`config.mk`:
```
export PLATFORM = asap7
export DESIGN_NAME = sar_avg_filter
export DESIGN_NICKNAME = d
export VERILOG_FILES = /design/src/rtl/sar_avg_filter.sv
export SDC_FILE = /design/constraint.sdc
export NUM_CORES = 1
export LEC_CHECK = 0
export BUFFER_PORTS_ARGS = -buffer_cell BUFx2_ASAP7_75t_R
export CAP_MARGIN = 20
export CORE_MARGIN = 1
export CORE_UTILIZATION = 64
export CORNER = TC
export CTS_CLUSTER_DIAMETER = 40
export DETAILED_ROUTE_END_ITERATION = 12
export HOLD_SLACK_MARGIN = 6.0
export PLACE_DENSITY = 0.89
export SYNTH_ARGS = -nofsm -noshare
export SYNTH_HDL_FRONTEND = slang
export SYNTH_SLANG_ARGS = --single-unit
export TNS_END_PERCENT = 50
```
`constraint.sdc`:
```
# times in ps, capacitances in fF
create_clock -name clk -period 922 [get_ports clk]
set_input_delay 46.1 -clock clk [delete_from_list [all_inputs] [get_ports clk]]
set_output_delay 46.1 -clock clk [all_outputs]
set_load 0.5 [all_outputs]
```
`src/rtl/sar_avg_filter.sv`:
```
// sar_avg_filter
//   Windowed averaging filter for the 8-bit SAR conversion controller.
//   Each completed conversion (sample_valid pulse) is accumulated; after
//   2^LOG2_N samples the rounded mean plus the window min/max are presented
//   on a valid/ready output port. A completed window that cannot be stored
//   because the output still holds an unconsumed result is dropped and the
//   sticky overrun flag is raised.
//
// Ports
//   clk          : clock, all logic on the rising edge
//   rst          : synchronous active-high reset
//   sample_valid : one-cycle pulse per finished conversion
//   sample_data  : conversion code, sampled only while sample_valid=1
//   avg_valid    : output registers hold an unconsumed result (FSM state bit)
//   avg_ready    : consumer accepts the result when avg_valid & avg_ready
//   avg_data     : rounded (half-up) window mean
//   avg_min      : smallest code of the window
//   avg_max      : largest code of the window
//   overrun      : sticky, a completed window was dropped; cleared by rst only
//   win_count    : samples accumulated in the current window
//
// Handshake: a result is transferred on every rising edge where avg_valid=1
// and avg_ready=1. While avg_valid=1 the result registers do not change
// except when that same edge transfers the old result and a new window
// completes, in which case the new result replaces it with no bubble.
module sar_avg_filter #(
  parameter int DATA_W = 8,
  parameter int LOG2_N = 2
) (
  input  logic                clk,
  input  logic                rst,
  input  logic                sample_valid,
  input  logic [DATA_W-1:0]   sample_data,
  output logic                avg_valid,
  input  logic                avg_ready,
  output logic [DATA_W-1:0]   avg_data,
  output logic [DATA_W-1:0]   avg_min,
  output logic [DATA_W-1:0]   avg_max,
  output logic                overrun,
  output logic [LOG2_N:0]     win_count
);

  localparam int N     = 1 << LOG2_N;
  localparam int SUM_W = DATA_W + LOG2_N;
  localparam int CNT_W = LOG2_N + 1;
  // Half an LSB of the shifted result; 0 when LOG2_N=0 (pass-through).
  localparam int ROUND = (1 << LOG2_N) >> 1;

  typedef enum logic {
    ST_EMPTY = 1'b0,
    ST_FULL  = 1'b1
  } state_e;

  // ---------------------------------------------------------------------
  // Window accumulation
  // ---------------------------------------------------------------------
  logic [SUM_W-1:0]  acc_q, acc_d;
  logic [CNT_W-1:0]  cnt_q, cnt_d;
  logic [DATA_W-1:0] min_q, min_d;
  logic [DATA_W-1:0] max_q, max_d;

  logic [SUM_W-1:0]  sum_full;
  logic [SUM_W-1:0]  rounded;
  logic [DATA_W-1:0] win_min;
  logic [DATA_W-1:0] win_max;
  logic [DATA_W-1:0] mean;
  logic              first_smp;
  logic              last_smp;
  logic              complete;

  always_comb begin
    first_smp = (cnt_q == '0);
    last_smp  = (cnt_q == CNT_W'(N - 1));
    complete  = sample_valid && last_smp;

    // Sum including the sample arriving this cycle, so the completing
    // sample is part of the mean.
    sum_full  = acc_q + SUM_W'(sample_data);
    rounded   = sum_full + SUM_W'(ROUND);
    // Cannot overflow DATA_W: the largest rounded sum is 255*N + N/2 < 256*N.
    mean      = DATA_W'(rounded >> LOG2_N);

    // First sample of a window seeds min/max regardless of stale contents.
    win_min   = (first_smp || (sample_data < min_q)) ? sample_data : min_q;
    win_max   = (first_smp || (sample_data > max_q)) ? sample_data : max_q;

    acc_d = acc_q;
    cnt_d = cnt_q;
    min_d = min_q;
    max_d = max_q;
    if (sample_valid) begin
      if (last_smp) begin
        // Window done: clear so the next cycle starts a fresh window.
        acc_d = '0;
        cnt_d = '0;
        min_d = '0;
        max_d = '0;
      end else begin
        acc_d = sum_full;
        cnt_d = cnt_q + CNT_W'(1);
        min_d = win_min;
        max_d = win_max;
      end
    end
  end

  always_ff @(posedge clk) begin
    if (rst) begin
      acc_q <= '0;
      cnt_q <= '0;
      min_q <= '0;
      max_q <= '0;
    end else begin
      acc_q <= acc_d;
      cnt_q <= cnt_d;
      min_q <= min_d;
      max_q <= max_d;
    end
  end

  // ---------------------------------------------------------------------
  // Output FSM: EMPTY / FULL
  // ---------------------------------------------------------------------
  state_e state_q, state_d;
  logic   handshake;
  logic   load;
  logic   set_overrun;

  // State register
  always_ff @(posedge clk) begin
    if (rst) begin
      state_q <= ST_EMPTY;
    end else begin
      state_q <= state_d;
    end
  end

  // Next-state logic
  always_comb begin
    state_d = state_q;
    case (state_q)
      ST_EMPTY: begin
        if (complete) begin
          state_d = ST_FULL;
        end
      end
      ST_FULL: begin
        if (avg_ready && !complete) begin
          state_d = ST_EMPTY;
        end
      end
      default: state_d = ST_EMPTY;
    endcase
  end

  // Output logic
  always_comb begin
    handshake   = (state_q == ST_FULL) && avg_ready;
    // Load when the slot is free or is being freed on this very edge.
    load        = complete && ((state_q == ST_EMPTY) || handshake);
    set_overrun = complete && (state_q == ST_FULL) && !avg_ready;
  end

  logic [DATA_W-1:0] avg_data_q;
  logic [DATA_W-1:0] avg_min_q;
  logic [DATA_W-1:0] avg_max_q;
  logic              overrun_q;

  always_ff @(posedge clk) begin
    if (rst) begin
      avg_data_q <= '0;
      avg_min_q  <= '0;
      avg_max_q  <= '0;
    end else if (load) begin
      avg_data_q <= mean;
      avg_min_q  <= win_min;
      avg_max_q  <= win_max;
    end
  end

  always_ff @(posedge clk) begin
    if (rst) begin
      overrun_q <= 1'b0;
    end else if (set_overrun) begin
      overrun_q <= 1'b1;
    end
  end

  assign avg_valid = (state_q == ST_FULL);
  assign avg_data  = avg_data_q;
  assign avg_min   = avg_min_q;
  assign avg_max   = avg_max_q;
  assign overrun   = overrun_q;
  assign win_count = cnt_q;

endmodule
```
==> impl_metrics.sql, run 1 <==
INSERT INTO impl_metrics (metric_group, metric, value, unit) VALUES
('power_and_ir_drop', 'p_per_area', '3450', 'nW/um2'),
('synth', 'post-synth-top-area-cell', 'DFFHQNx1_ASAP7_75t_R', ''),
('min_path', 'hp-start', 'avg_ready', ''),
('run_status', 'run_status', 'completed', ''),
('sta', 'timing.setup.tns', '0', 'ps'),
('sta', 'setup-violations-final', '0', ''),
('sta', 'drv_slew', '0', ''),
('min_path', 'type_of_the_worst_min_delay_path', 'in2reg', ''),
('global_route', 'gr-max-usage-layer', 'M2', ''),
('synth', 'yosys_warnings', '1', ''),
('global_route', 'grt_use_m3', '19.7', '%'),
('floorplanning', 'die_height', '10.8', 'um'),
('routing', 'drt_iter0_drcs', '98', ''),
('synth', 'post-synth-top-area-fraction', '32.5', '%'),
('synth', 'post_synth_inst_count', '379', ''),
('routing', 'drt-vias-per-instance', '7.23', ''),
('floorplanning', 'initial_utilization', '65.3', '%'),
('placed_design', 'buffer_ports.inserted', '40', ''),
('worst_setup_path', 'r2r_slack', '533', 'ps'),
('power_and_ir_drop', 'ir_worst_vdd', '0.00111', 'V'),
('synth', 'ys_async_sr_fraction', '0', '%'),
('worst_setup_path', 'rr_endpoint', 'avg_data[7]', ''),
('clock_network', 'clk_sink_count', '55', ''),
('worst_setup_path', 'timing.critical_path.cells', 'INVx1 > AND2x2 > FAx1 > XOR2x2 > XNOR2x2 > NOR2x1 > AND3x1 > AND3x1 > AND3x1 > OA211x2', ''),
('global_route', 'total_congestion_overflow', '0', ''),
('clock_network', 'cts_post_setup_buffers_inserted', '0', ''),
('placed_design', 'gp_congestion', '0.571', ''),
('worst_setup_path', 'crit_type', 'reg2reg', ''),
('worst_setup_path', 'worstPathRequired', '972', 'ps'),
('clock_network', 'cts.root.buffer_cell', 'BUFx2_ASAP7_75t_R', ''),
('power_and_ir_drop', 'p_leak', '45.6', 'nW'),
('clock_network', 'cts_buffer_depth', '2', ''),
('worst_setup_path', 'timing.critical_path.from_type', 'flop', ''),
('flow_run', 'max_cap_viol_count', '0', ''),
('sta', 'grt_setup_unrepaired', 'no', ''),
('worst_setup_path', 'critPathBufInv', '1', ''),
('global_route', 'globalRoutem2Util', '20.2', '%'),
('worst_setup_path', 'worst-endpoint-arrival', '439', 'ps'),
('sta', 'fin_worst_skew', '7.94', 'ps'),
('sta', 'finalHoldWorstSlack', '13.6', 'ps'),
('min_path', 'hold_ep', 'overrun', ''),
('worst_setup_path', 'critPathCaptureType', 'flop', ''),
('sta', 'hold_viol', '0', ''),
('synth', 'synth_seq_cells', '55', ''),
('synth', 'syn-mean-instance-area', '0.130', 'um2'),
('routing', 'drcViolationCount', '0', ''),
('floorplanning', 'core_region_area', '75.6', 'um2'),
('global_route', 'm4_usage', '2.78', '%'),
('worst_setup_path', 'cell_repeated_most_along_the_worst_path', 'AND3x1_ASAP7_75t_R', ''),
('worst_setup_path', 'timing.critical_path.slowest_cell_delay', '67', 'ps'),
('synth', 'seq_area_frac_synth', '32.5', '%'),
('final_layout', 'num-nets-final', '413', ''),
('synth', 'synthesis.nets', '392', ''),
('final_layout', 'area_growth_syn_to_layout', '7.21', '%'),
('sta', 'maxClockFrequency', '2570', 'MHz'),
('routing', 'routed_wl', '860', 'um'),
('sta', 'timing.final.crit_share', '42.2', '%'),
('clock_network', 'cts_buffers', '5', ''),
('worst_setup_path', 'worst_r2r_path_depth', '10', ''),
('placed_design', 'detailedPlacementHpwl', '614', 'um'),
('routing', 'detailroute.via_count', '3362', ''),
('clock_network', 'post_cts_hold_buffer_count', '0', ''),
('global_route', 'grt_pass1_wl', '1400', 'um'),
('final_layout', 'diodes', '0', ''),
('global_route', 'via_count_of_the_first_global_routing_pass', '3130', ''),
('synth', 'ys_top_cells_by_area', 'DFFHQNx1_ASAP7_75t_R (32%), OA211x2_ASAP7_75t_R (6.4%), NAND2x1_ASAP7_75t_R (6.0%)', ''),
('clock_network', 'cts_htree_levels', '2', ''),
('synth', 'post_synth_num_cell_types', '42', ''),
('clock_network', 'clk_pin_slew', '53', 'ps'),
('sta', 'slew_headroom', '18.5', '%'),
('clock_network', 'cts_resized', '0', '');
## final cells by class
class	instances	area, um2
inverter	57	2.54
sequential	55	16.0
clock buffer	8	1.44
multi-input combinational	241	28.1
tap	64	1.87
fill	385	22.6
timing repair buffer	40	2.92
## tightest hold or removal path: cells and delay by family
family          cells  cell delay (ps)
compound gates      1                9
buf+inv             1               13
simple gates        2               28
## worst max path at each step
stage | endpoint | cells after the start | slack, ps | from
final | avg_data[7] | 10 | 533 | acc_q[0]
after global routing | avg_data[5] | 10 | 521 | acc_q[0]
after CTS | avg_data[5] | 10 | 534 | acc_q[0]
after detailed placement | avg_data[7] | 10 | 528 | sample_data[0]
after global placement | avg_data[7] | 10 | 532 | sample_data[0]
after floorplan | avg_data[7] | 10 | 555 | acc_q[0]
## synthesized netlist by cell type, types with 2 or more instances
cell / number
AO32x1_ASAP7_75t_R: 8
AND4x1_ASAP7_75t_R: 2
AO22x1_ASAP7_75t_R: 9
XNOR2x2_ASAP7_75t_R: 15
AO21x1_ASAP7_75t_R: 11
AOI21x1_ASAP7_75t_R: 5
AND3x1_ASAP7_75t_R: 14
OA21x2_ASAP7_75t_R: 9
OAI21x1_ASAP7_75t_R: 5
OR2x2_ASAP7_75t_R: 7
NAND3x1_ASAP7_75t_R: 2
BUFx3_ASAP7_75t_R: 3
DFFHQNx1_ASAP7_75t_R: 55
OAI22x1_ASAP7_75t_R: 10
OR2x4_ASAP7_75t_R: 2
NOR2x1_ASAP7_75t_R: 7
INVx1_ASAP7_75t_R: 55
XOR2x2_ASAP7_75t_R: 9
NAND2x1_ASAP7_75t_R: 34
BUFx6f_ASAP7_75t_R: 6
BUFx2_ASAP7_75t_R: 15
AND2x2_ASAP7_75t_R: 23
OA211x2_ASAP7_75t_R: 27
MAJx3_ASAP7_75t_R: 2
AOI211x1_ASAP7_75t_R: 16
MAJx2_ASAP7_75t_R: 5
OR3x1_ASAP7_75t_R: 6
AOI22x1_ASAP7_75t_R: 3
## sequential cells by signal, indices dropped and copies added (netlist names)
name,count
acc_q,10
avg_max,8
overrun,1
win_count,3
avg_min,8
max_q,8
min_q,8
avg_valid,1
avg_data,8
## routing by layer
| layer | share of wire, % | up-vias | wire length [um] |
|---|---|---|---|
| M1 | - | 1325 | - |
| M2 | 35 | 1809 | 305 |
| M3 | 50 | 199 | 431 |
| M4 | 11 | 29 | 95 |
| M5 | 3.1 | 0 | 27 |
| M6 | 0 | 0 | 0 |
| M7 | 0 | - | 0 |
## through the flow
stage | util (%) | instance area, um2 | std cells | worst slack (ps) | power, W
6_report | 70.0 | 52.9 | 465 | 533 | 0.000183
2_1_floorplan | - | 49.4 | 379 | 555 | 0.000127
4_1_cts | 70.0 | 52.9 | 465 | 534 | 0.000183
5_1_grt | 70.0 | 52.9 | 465 | 521 | 0.000187
3_5_place_dp | 68.1 | 51.5 | 457 | 528 | 0.000130
3_3_place_gp | 68.1 | 51.5 | 457 | 532 | 0.000130
## logic make-up (layout without fill, tap and decap cells)
logic type	count (synthesis)	in the layout	synth area share (%)
AO/OA/AOI/OAI	108	108	28.0
XOR/XNOR	26	26	8.50
adder cells (fa/ha/maj)	8	8	2.33
buffers and inverters	83	105	10.5
flip-flops	55	55	32.5
AND/OR/NAND/NOR	99	99	18.1
## cell usage in the layout, fill, tap and decap left out, types with 10 or more instances in the layout
cell type	n
AND2x2_ASAP7_75t_R	23
AND3x1_ASAP7_75t_R	14
AO21x1_ASAP7_75t_R	11
AOI211x1_ASAP7_75t_R	16
BUFx2_ASAP7_75t_R	45
DFFHQNx1_ASAP7_75t_R	55
INVx1_ASAP7_75t_R	55
NAND2x1_ASAP7_75t_R	34
OA211x2_ASAP7_75t_R	27
OAI22x1_ASAP7_75t_R	10
XNOR2x2_ASAP7_75t_R	15
## where the power goes
part | internal (W) | total [W] | switching, W
logic | 0.0000232 | 0.0000484 | 0.0000251
registers | 0.0000752 | 0.0000791 | 0.00000388
clock network | 0.0000316 | 0.0000550 | 0.0000235
total | 0.000130 | 0.000183 | 0.0000525
Note: power is estimated with default switching activity, not from simulation.
==> inputs of run 2 (changes only) <==
--- a/config.mk
+++ b/config.mk
@@ -5,15 +5,16 @@
 export SDC_FILE = /design/constraint.sdc
 export NUM_CORES = 1
 export LEC_CHECK = 0
+export ABC_AREA = 1
 export BUFFER_PORTS_ARGS = -buffer_cell BUFx2_ASAP7_75t_R
 export CAP_MARGIN = 20
 export CORE_MARGIN = 1
-export CORE_UTILIZATION = 64
+export CORE_UTILIZATION = 60
 export CORNER = TC
 export CTS_CLUSTER_DIAMETER = 40
 export DETAILED_ROUTE_END_ITERATION = 12
 export HOLD_SLACK_MARGIN = 6.0
-export PLACE_DENSITY = 0.89
+export PLACE_DENSITY = 0.84
 export SYNTH_ARGS = -nofsm -noshare
 export SYNTH_HDL_FRONTEND = slang
 export SYNTH_SLANG_ARGS = --single-unit
==> constraint.sdc (replaced) <==
# times in ps, capacitances in fF
create_clock -name clk -period 365 [get_ports clk]
set_input_delay 18.25 -clock clk [delete_from_list [all_inputs] [get_ports clk]]
set_output_delay 18.25 -clock clk [all_outputs]
set_load 0.5 [all_outputs]
==> run 2 against run 1 <==
  * Synthesized cell count rose by 24%
  * Global-route usage fell by 0.26 points
  * First-iteration DRC count fell by 68%
  * Critical path type unchanged
  * Largest cell class unchanged
==> impl_metrics.sql, run 2 <==
INSERT INTO impl_metrics (metric_group, metric, value, unit) VALUES
('power_and_ir_drop', 'clockPowerShare', '17.3', '%'),
('global_route', 'via_count_of_the_first_global_routing_pass', '3747', ''),
('routing', 'amount_of_wire_on_m3_after_detailed_routing', '485', 'um'),
('clock_network', 'clock_tree_from_tritoncts', 'built', ''),
('sta', 'timing_worst_slew_pin_value', '137', 'ps'),
('final_layout', 'fin_cells', '577', ''),
('final_layout', 'finish.instance_area', '59.7', 'um2'),
('synth', 'post-synth-top-area-cell', 'DFFHQNx1_ASAP7_75t_R', ''),
('global_route', 'grt_max_degree', '36', ''),
('placed_design', 'buffer_ports.inserted', '40', ''),
('worst_setup_path', 'worst_r2r_path_depth', '13', ''),
('sta', 'setup-violations-final', '0', ''),
('clock_network', 'clk_pin_slew', '46', 'ps'),
('synth', 'ys_top_cells_by_area', 'DFFHQNx1_ASAP7_75t_R (29%), AOI21x1_ASAP7_75t_R (11%), NOR2x1_ASAP7_75t_R (8.3%)', ''),
('routing', 'drt_iter0_drcs', '31', ''),
('placed_design', 'dp_slack', '19.8', 'ps'),
('power_and_ir_drop', 'power_report.internal_total', '0.000262', 'W'),
('power_and_ir_drop', 'comb_power_share', '34.2', '%'),
('power_and_ir_drop', 'p_per_area', '6750', 'nW/um2'),
('min_path', 'min_delay_path_depth', '3', ''),
('clock_network', 'cts_htree_levels', '2', ''),
('sta', 'slew_headroom', '57.1', '%'),
('synth', 'ys_async_sr_fraction', '0', '%'),
('synth', 'post_synth_inst_count', '471', ''),
('routing', 'routed_wl', '950', 'um'),
('routing', 'drt-vias-per-instance', '6.49', ''),
('floorplanning', 'initial_utilization', '61.4', '%'),
('synth', 'post_synth_most_frequent_cells', 'INVx1_ASAP7_75t_R (70), DFFHQNx1_ASAP7_75t_R (55), NOR2x1_ASAP7_75t_R (53)', ''),
('floorplanning', 'design.die.area', '135', 'um2'),
('power_and_ir_drop', 'ir_worst_vdd', '0.00206', 'V'),
('sta', 'hold_viol', '0', ''),
('final_layout', 'diodes', '0', ''),
('clock_network', 'cts_buffers', '5', ''),
('final_layout', 'most-common-layout-cells', 'INVx1_ASAP7_75t_R (69), DFFHQNx1_ASAP7_75t_R (55), NOR2x1_ASAP7_75t_R (53)', ''),
('global_route', 'total_congestion_overflow', '0', ''),
('floorplanning', 'die_width', '11.6', 'um'),
('power_and_ir_drop', 'power.net_switching', '0.000142', 'W'),
('clock_network', 'clkLatencyLatePin', '58', 'ps'),
('sta', 'final.min_clock_period', '345', 'ps'),
('worst_setup_path', 'critPathCaptureType', 'flop', ''),
('clock_network', 'cts.root.buffer_cell', 'BUFx2_ASAP7_75t_R', ''),
('placed_design', 'place_inst', '566', ''),
('sta', 'timing.setup.tns', '0', 'ps'),
('placed_design', 'detailedPlacementHpwl', '729', 'um'),
('flow_run', 'max_cap_viol_count', '0', ''),
('synth', 'synthMostInstantiatedCell', 'INVx1_ASAP7_75t_R', ''),
('synth', 'seq_area_frac_synth', '28.8', '%'),
('synth', 'yosys_warnings', '1', ''),
('final_layout', 'final_layout_size_suffix_gt1_share', '29.0', '%'),
('power_and_ir_drop', 'p_leak', '50.9', 'nW'),
('sta', 'grt_setup_unrepaired', 'no', ''),
('final_layout', 'num-nets-final', '521', ''),
('synth', 'synthesis.nets', '484', ''),
('routing', 'antenna_violating_nets_post_route', '0', ''),
('clock_network', 'cts_buffer_depth', '2', ''),
('floorplanning', 'floorplan.io_pins', '41', ''),
('floorplanning', 'core_region_area', '90.8', 'um2'),
('final_layout', 'largest-register', 'acc_q', ''),
('synth', 'synth_seq_cells', '55', ''),
('clock_network', 'clk_sink_count', '55', ''),
('worst_setup_path', 'timing.critical_path.from_type', 'flop', ''),
('floorplanning', 'rows', '35', ''),
('placed_design', 'placed_area', '58.9', 'um2'),
('routing', 'first_pass_iters', '4', ''),
('floorplanning', 'die_height', '11.6', 'um'),
('sta', 'drv_slew', '0', ''),
('synth', 'synth.cell_area', '55.7', 'um2'),
('run_status', 'run_status', 'completed', ''),
('placed_design', 'gp_congestion', '0.553', ''),
('routing', 'detailroute.via_count', '3743', ''),
('power_and_ir_drop', 'netSwitchingFraction', '35.1', '%'),
('worst_setup_path', 'crit_type', 'reg2reg', ''),
('sta', 'final.setup.worst_slack', '20.2', 'ps'),
('synth', 'syn-mean-instance-area', '0.118', 'um2'),
('routing', 'detail_route.wirelength.m2', '359', 'um'),
('final_layout', 'layout_commonest_cell', 'INVx1_ASAP7_75t_R', ''),
('final_layout', 'largest_register_ff_count', '10', ''),
('worst_setup_path', 'worst-path-max-fanout', '6', ''),
('synth', 'yosys_most_used_dff', 'DFFHQNx1_ASAP7_75t_R', ''),
('global_route', 'overall_global_routing_usage', '9.08', '%'),
('final_layout', 'area_growth_syn_to_layout', '7.19', '%'),
('global_route', 'grt_pass1_wl', '1630', 'um'),
('routing', 'wl_per_cell', '1.65', 'um'),
('power_and_ir_drop', 'power.sequential.fraction', '48.5', '%'),
('sta', 'maxClockFrequency', '2900', 'MHz'),
('routing', 'drcViolationCount', '0', ''),
('sta', 'fin_worst_skew', '4.93', 'ps'),
('sta', 'timing.final.crit_share', '94.5', '%'),
('synth', 'post-synth-top-area-fraction', '28.8', '%'),
('final_layout', 'core_util_final', '65.8', '%'),
('routing', 'm4_wirelength', '72', 'um'),
('synth', 'post_synth_num_cell_types', '37', ''),
('min_path', 'type_of_the_worst_min_delay_path', 'in2reg', ''),
('worst_setup_path', 'worstPathRequired', '411', 'ps'),
('worst_setup_path', 'worst-endpoint-arrival', '391', 'ps');
==> run 2: final cells by class <==
class                      count  area [um2]
sequential                    55        16.0
fill                         537        31.1
tap                           70        2.04
multi-input combinational    312        33.4
timing repair buffer          53        4.05
inverter                      81        3.82
clock buffer                   6       0.437
==> run 2: critical path, cell delays in order, from the launching register on <==
cell	delay (ps)
DFFHQNx1_ASAP7_75t_R	65
INVx2_ASAP7_75t_R	17
NAND2x1_ASAP7_75t_R	14
INVx1_ASAP7_75t_R	16
FAx1_ASAP7_75t_R	19
INVx1_ASAP7_75t_R	26
OAI21x1_ASAP7_75t_R	17
AOI21x1_ASAP7_75t_R	23
XOR2x2_ASAP7_75t_R	38
NAND2x2_ASAP7_75t_R	21
NOR3x2_ASAP7_75t_R	26
NAND2x1_ASAP7_75t_R	21
AOI21x1_ASAP7_75t_R	13
AOI21x1_ASAP7_75t_R	15
==> run 2: metal layers <==
layer	GRT usage (%)	share of wire (%)
M6	0	0
M7	0	0
M5	2.54	3.4
M2	19.7	38
M3	19.9	51
M4	1.66	7.6
==> run 2: through the flow <==
step           hold slack (ps)  total power [W]
6_report                  12.8         0.000403
4_1_cts                   12.2         0.000405
3_3_place_gp              58.6         0.000338
3_5_place_dp              58.9         0.000341
2_1_floorplan             40.6         0.000329
5_1_grt                   11.1         0.000418
==> run 2: kinds of logic (layout without fill, tap and decap cells) <==
group,Yosys count,after routing,synth area share (%)
xor gates and xnor gates,18,18,5.28
DFF,55,55,28.8
adders and majority gates,5,5,1.31
AOI/OAI and AO/OA,130,130,26.2
buffers and inverters,104,140,11.4
and+or+nand+nor,159,159,27.1
==> run 2: power by group through the flow <==
stage	Clock (W)	Combinational, W	Sequential (W)
5_1_grt	0.0000766	0.000145	0.000196
3_5_place_dp	0	0.000137	0.000204
3_3_place_gp	0	0.000135	0.000204
2_1_floorplan	0	0.000126	0.000203
4_1_cts	0.0000715	0.000138	0.000196
6_report	0.0000698	0.000138	0.000196
==> run 2: timing repair <==
| action | in CTS | in global routing |
|---|---|---|
| setup buffers | 0 | 1 |
| endpoints found under the setup margin | 0 | 3 |
| hold endpoints to repair | 7 | 0 |
| gates resized for setup | 0 | 1 |
| hold buffers | 4 | 0 |
==> run 2: worst paths after layout <==
| kind | from | to | slack, ps |
|---|---|---|---|
| worst max-delay path | acc_q[0] | avg_data[6] | 20 |
| worst min-delay path | sample_valid | win_count[0] | 13 |
| worst max register to register | acc_q[0] | avg_data[6] | 20 |
| worst min register to register | avg_min[5] | avg_min[5] | 64 |
==> inputs of run 3 (changes only) <==
--- a/config.mk
+++ b/config.mk
@@ -9,12 +9,13 @@
 export BUFFER_PORTS_ARGS = -buffer_cell BUFx2_ASAP7_75t_R
 export CAP_MARGIN = 20
 export CORE_MARGIN = 1
-export CORE_UTILIZATION = 60
+export CORE_UTILIZATION = 61
 export CORNER = TC
+export CTS_BUF_LIST = BUFx2_ASAP7_75t_R
 export CTS_CLUSTER_DIAMETER = 40
 export DETAILED_ROUTE_END_ITERATION = 12
 export HOLD_SLACK_MARGIN = 6.0
-export PLACE_DENSITY = 0.84
+export PLACE_DENSITY = 0.85
 export SYNTH_ARGS = -nofsm -noshare
 export SYNTH_HDL_FRONTEND = slang
 export SYNTH_SLANG_ARGS = --single-unit
==> run 3 against run 2 <==
  * Register-to-register slack got worse by 2 ps
  * Final cell count is 0.35% higher
  * Largest cell class unchanged
  * Highest routed layer unchanged
  * Die area is 1.4% lower
  * Non-clock buffer count unchanged
  * Final area rose by 0.22%
==> impl_metrics.sql, run 3 (synthesized netlist as in run 2, its figures left out) <==
INSERT INTO impl_metrics (metric_group, metric, value, unit) VALUES
('sta', 'final.min_clock_period', '346', 'ps'),
('routing', 'drt_iter0_drcs', '56', ''),
('clock_network', 'clock_tree_from_tritoncts', 'built', ''),
('flow_run', 'max_cap_viol_count', '0', ''),
('final_layout', 'largest_register_ff_count', '10', ''),
('power_and_ir_drop', 'p_leak', '51.0', 'nW'),
('min_path', 'min_delay_path_depth', '3', ''),
('global_route', 'via_count_of_the_first_global_routing_pass', '3609', ''),
('routing', 'antenna_violating_nets_post_route', '0', ''),
('worst_setup_path', 'timing.critical_path.slowest_cell_delay', '67', 'ps'),
('worst_setup_path', 'rr_endpoint', 'avg_data[7]', ''),
('sta', 'fin_worst_skew', '7.07', 'ps'),
('sta', 'drv_slew', '0', ''),
('final_layout', 'fin_cells', '579', ''),
('worst_setup_path', 'timing.rr.start', 'acc_q[0]', ''),
('final_layout', 'layout_commonest_cell', 'INVx1_ASAP7_75t_R', ''),
('worst_setup_path', 'worst_r2r_path_depth', '14', ''),
('routing', 'routed_wl', '910', 'um'),
('run_status', 'run_status', 'completed', ''),
('sta', 'maxClockFrequency', '2890', 'MHz'),
('sta', 'hold_viol', '0', ''),
('floorplanning', 'die_height', '11.6', 'um'),
('clock_network', 'cts_buffers', '5', ''),
('power_and_ir_drop', 'p_per_area', '6840', 'nW/um2'),
('sta', 'finalHoldWorstSlack', '12.0', 'ps'),
('min_path', 'hp-start', 'sample_valid', ''),
('clock_network', 'cts_htree_levels', '2', ''),
('placed_design', 'buffer_ports.inserted', '40', ''),
('final_layout', 'num-nets-final', '521', ''),
('worst_setup_path', 'r2r_slack', '19', 'ps'),
('worst_setup_path', 'worstPathRequired', '412', 'ps'),
('power_and_ir_drop', 'ir_worst_vdd', '0.00235', 'V'),
('clock_network', 'clkLatencyLatePin', '59', 'ps'),
('global_route', 'grt_pass1_wl', '1560', 'um'),
('sta', 'timing.setup.tns', '0', 'ps'),
('placed_design', 'place_inst', '566', ''),
('routing', 'detailroute.via_count', '3729', ''),
('floorplanning', 'core_region_area', '89.8', 'um2'),
('global_route', 'overall_global_routing_usage', '8.63', '%'),
('floorplanning', 'rows', '35', ''),
('sta', 'slew_headroom', '57.2', '%'),
('worst_setup_path', 'worst_path_max_delay_cell', 'DFFHQNx1_ASAP7_75t_R', ''),
('sta', 'timing_worst_slew_pin_value', '137', 'ps'),
('clock_network', 'clk_sink_count', '55', ''),
('worst_setup_path', 'crit_type', 'reg2reg', ''),
('floorplanning', 'floorplan.io_pins', '41', ''),
('global_route', 'grt_max_degree', '36', ''),
('routing', 'drt-vias-per-instance', '6.44', ''),
('worst_setup_path', 'timing.critical_path.cells', 'INVx2 > NAND2x1 > INVx1 > FAx1 > INVx1 > OAI21x1 > AOI21x1 > INVx1 > OAI21x1 > XOR2x2 > NOR2x1 > NAND2x1 > AOI21x1 > AOI21x1', ''),
('final_layout', 'largest-register', 'acc_q', ''),
('final_layout', 'area_growth_syn_to_layout', '7.43', '%'),
('sta', 'timing.final.crit_share', '94.9', '%'),
('final_layout', 'most-common-layout-cells', 'INVx1_ASAP7_75t_R (69), DFFHQNx1_ASAP7_75t_R (55), NOR2x1_ASAP7_75t_R (53)', ''),
('final_layout', 'diodes', '0', ''),
('min_path', 'type_of_the_worst_min_delay_path', 'in2reg', ''),
('routing', 'first_pass_iters', '4', ''),
('routing', 'wl_per_cell', '1.57', 'um'),
('floorplanning', 'die_width', '11.6', 'um'),
('sta', 'setup-violations-final', '0', ''),
('routing', 'drcViolationCount', '0', ''),
('floorplanning', 'initial_utilization', '62.1', '%'),
('min_path', 'hold_ep', 'win_count[0]', ''),
('power_and_ir_drop', 'p_total', '0.000409', 'W'),
('worst_setup_path', 'worst-endpoint-arrival', '394', 'ps'),
('worst_setup_path', 'worst-path-max-fanout', '3', ''),
('placed_design', 'detailedPlacementHpwl', '699', 'um'),
('global_route', 'total_congestion_overflow', '0', ''),
('worst_setup_path', 'critPathCaptureType', 'flop', ''),
('placed_design', 'gp_congestion', '0.561', ''),
('floorplanning', 'design.die.area', '134', 'um2'),
('worst_setup_path', 'timing.critical_path.from_type', 'flop', ''),
('final_layout', 'final_layout_size_suffix_gt1_share', '29.3', '%'),
('clock_network', 'cts.root.buffer_cell', 'BUFx2_ASAP7_75t_R', ''),
('clock_network', 'cts_buffer_depth', '2', ''),
('clock_network', 'clk_pin_slew', '49', 'ps');
[run 3: changes by cell type in the layout (fill, tap and decap cells not counted)]
cell / delta
INVx2_ASAP7_75t_R: +1
BUFx2_ASAP7_75t_R: +1
[run 3: worst max path at each step]
stage | startpoint | endpoint | slack, ps | depth (start not counted)
after CTS | acc_q[0] | avg_data[6] | 17 | 13
after global placement | acc_q[0] | avg_data[6] | 30 | 13
final | acc_q[0] | avg_data[7] | 19 | 14
after detailed placement | acc_q[0] | avg_data[7] | 23 | 13
after floorplan | acc_q[0] | avg_data[5] | 43 | 12
after global routing | acc_q[0] | avg_data[7] | -0.3 | 13
[run 3: through the flow]
stage / util [%] / worst slack, ps / area, um2
final: 66.7 / 18.5 / 59.9
after CTS: 66.6 / 17.2 / 59.8
after global placement: 65.6 / 30.3 / 58.9
after floorplan: - / 43.4 / 55.7
after detailed placement: 65.6 / 23.0 / 58.9
after global routing: 66.7 / -0.251 / 59.9
[run 3: area by class of cell]
cell class / count / area (um2)
multi-input cells: 312 / 33.4
fillers: 475 / 29.9
flip-flops and latches: 55 / 16.0
repair buffers: 53 / 4.05
inverters: 81 / 3.82
well taps: 70 / 2.04
clock buffers: 7 / 0.510
clock inverters: 1 / 0.0583
[run 3: repair_timing]
action	in CTS	in global routing
setup buffers	0	1
endpoints found under the setup margin	0	3
hold buffers	4	0
gates resized for setup	0	1
hold endpoints to repair	7	0
[run 3: power breakdown]
group	switching, W	internal (W)	leakage (nW)
Clock	0.0000560	0.0000202	0.529
Sequential	0.00000705	0.000188	12.2
Combinational	0.0000813	0.0000562	38.3
Total	0.000144	0.000265	51.0
[run 3: worst max-delay path: cells and delay by family (launching register included)]
kind | cells | cell delay, ps
and+or+nand+nor | 3 | 54
DFF | 1 | 67
buffers and inverters | 4 | 72
AOI/OAI and AO/OA | 5 | 74
adders and majority gates | 1 | 24
xor gates and xnor gates | 1 | 41
[run 3: layer usage]
layer  track usage, %  wire length, um  up-vias
M4               1.75               71       33
M6                  0                0        0
M1                  -                -     1538
M2               19.7              352     2006
M5               1.79               22        0
M3               18.4              464      152
M7                  0                0        -
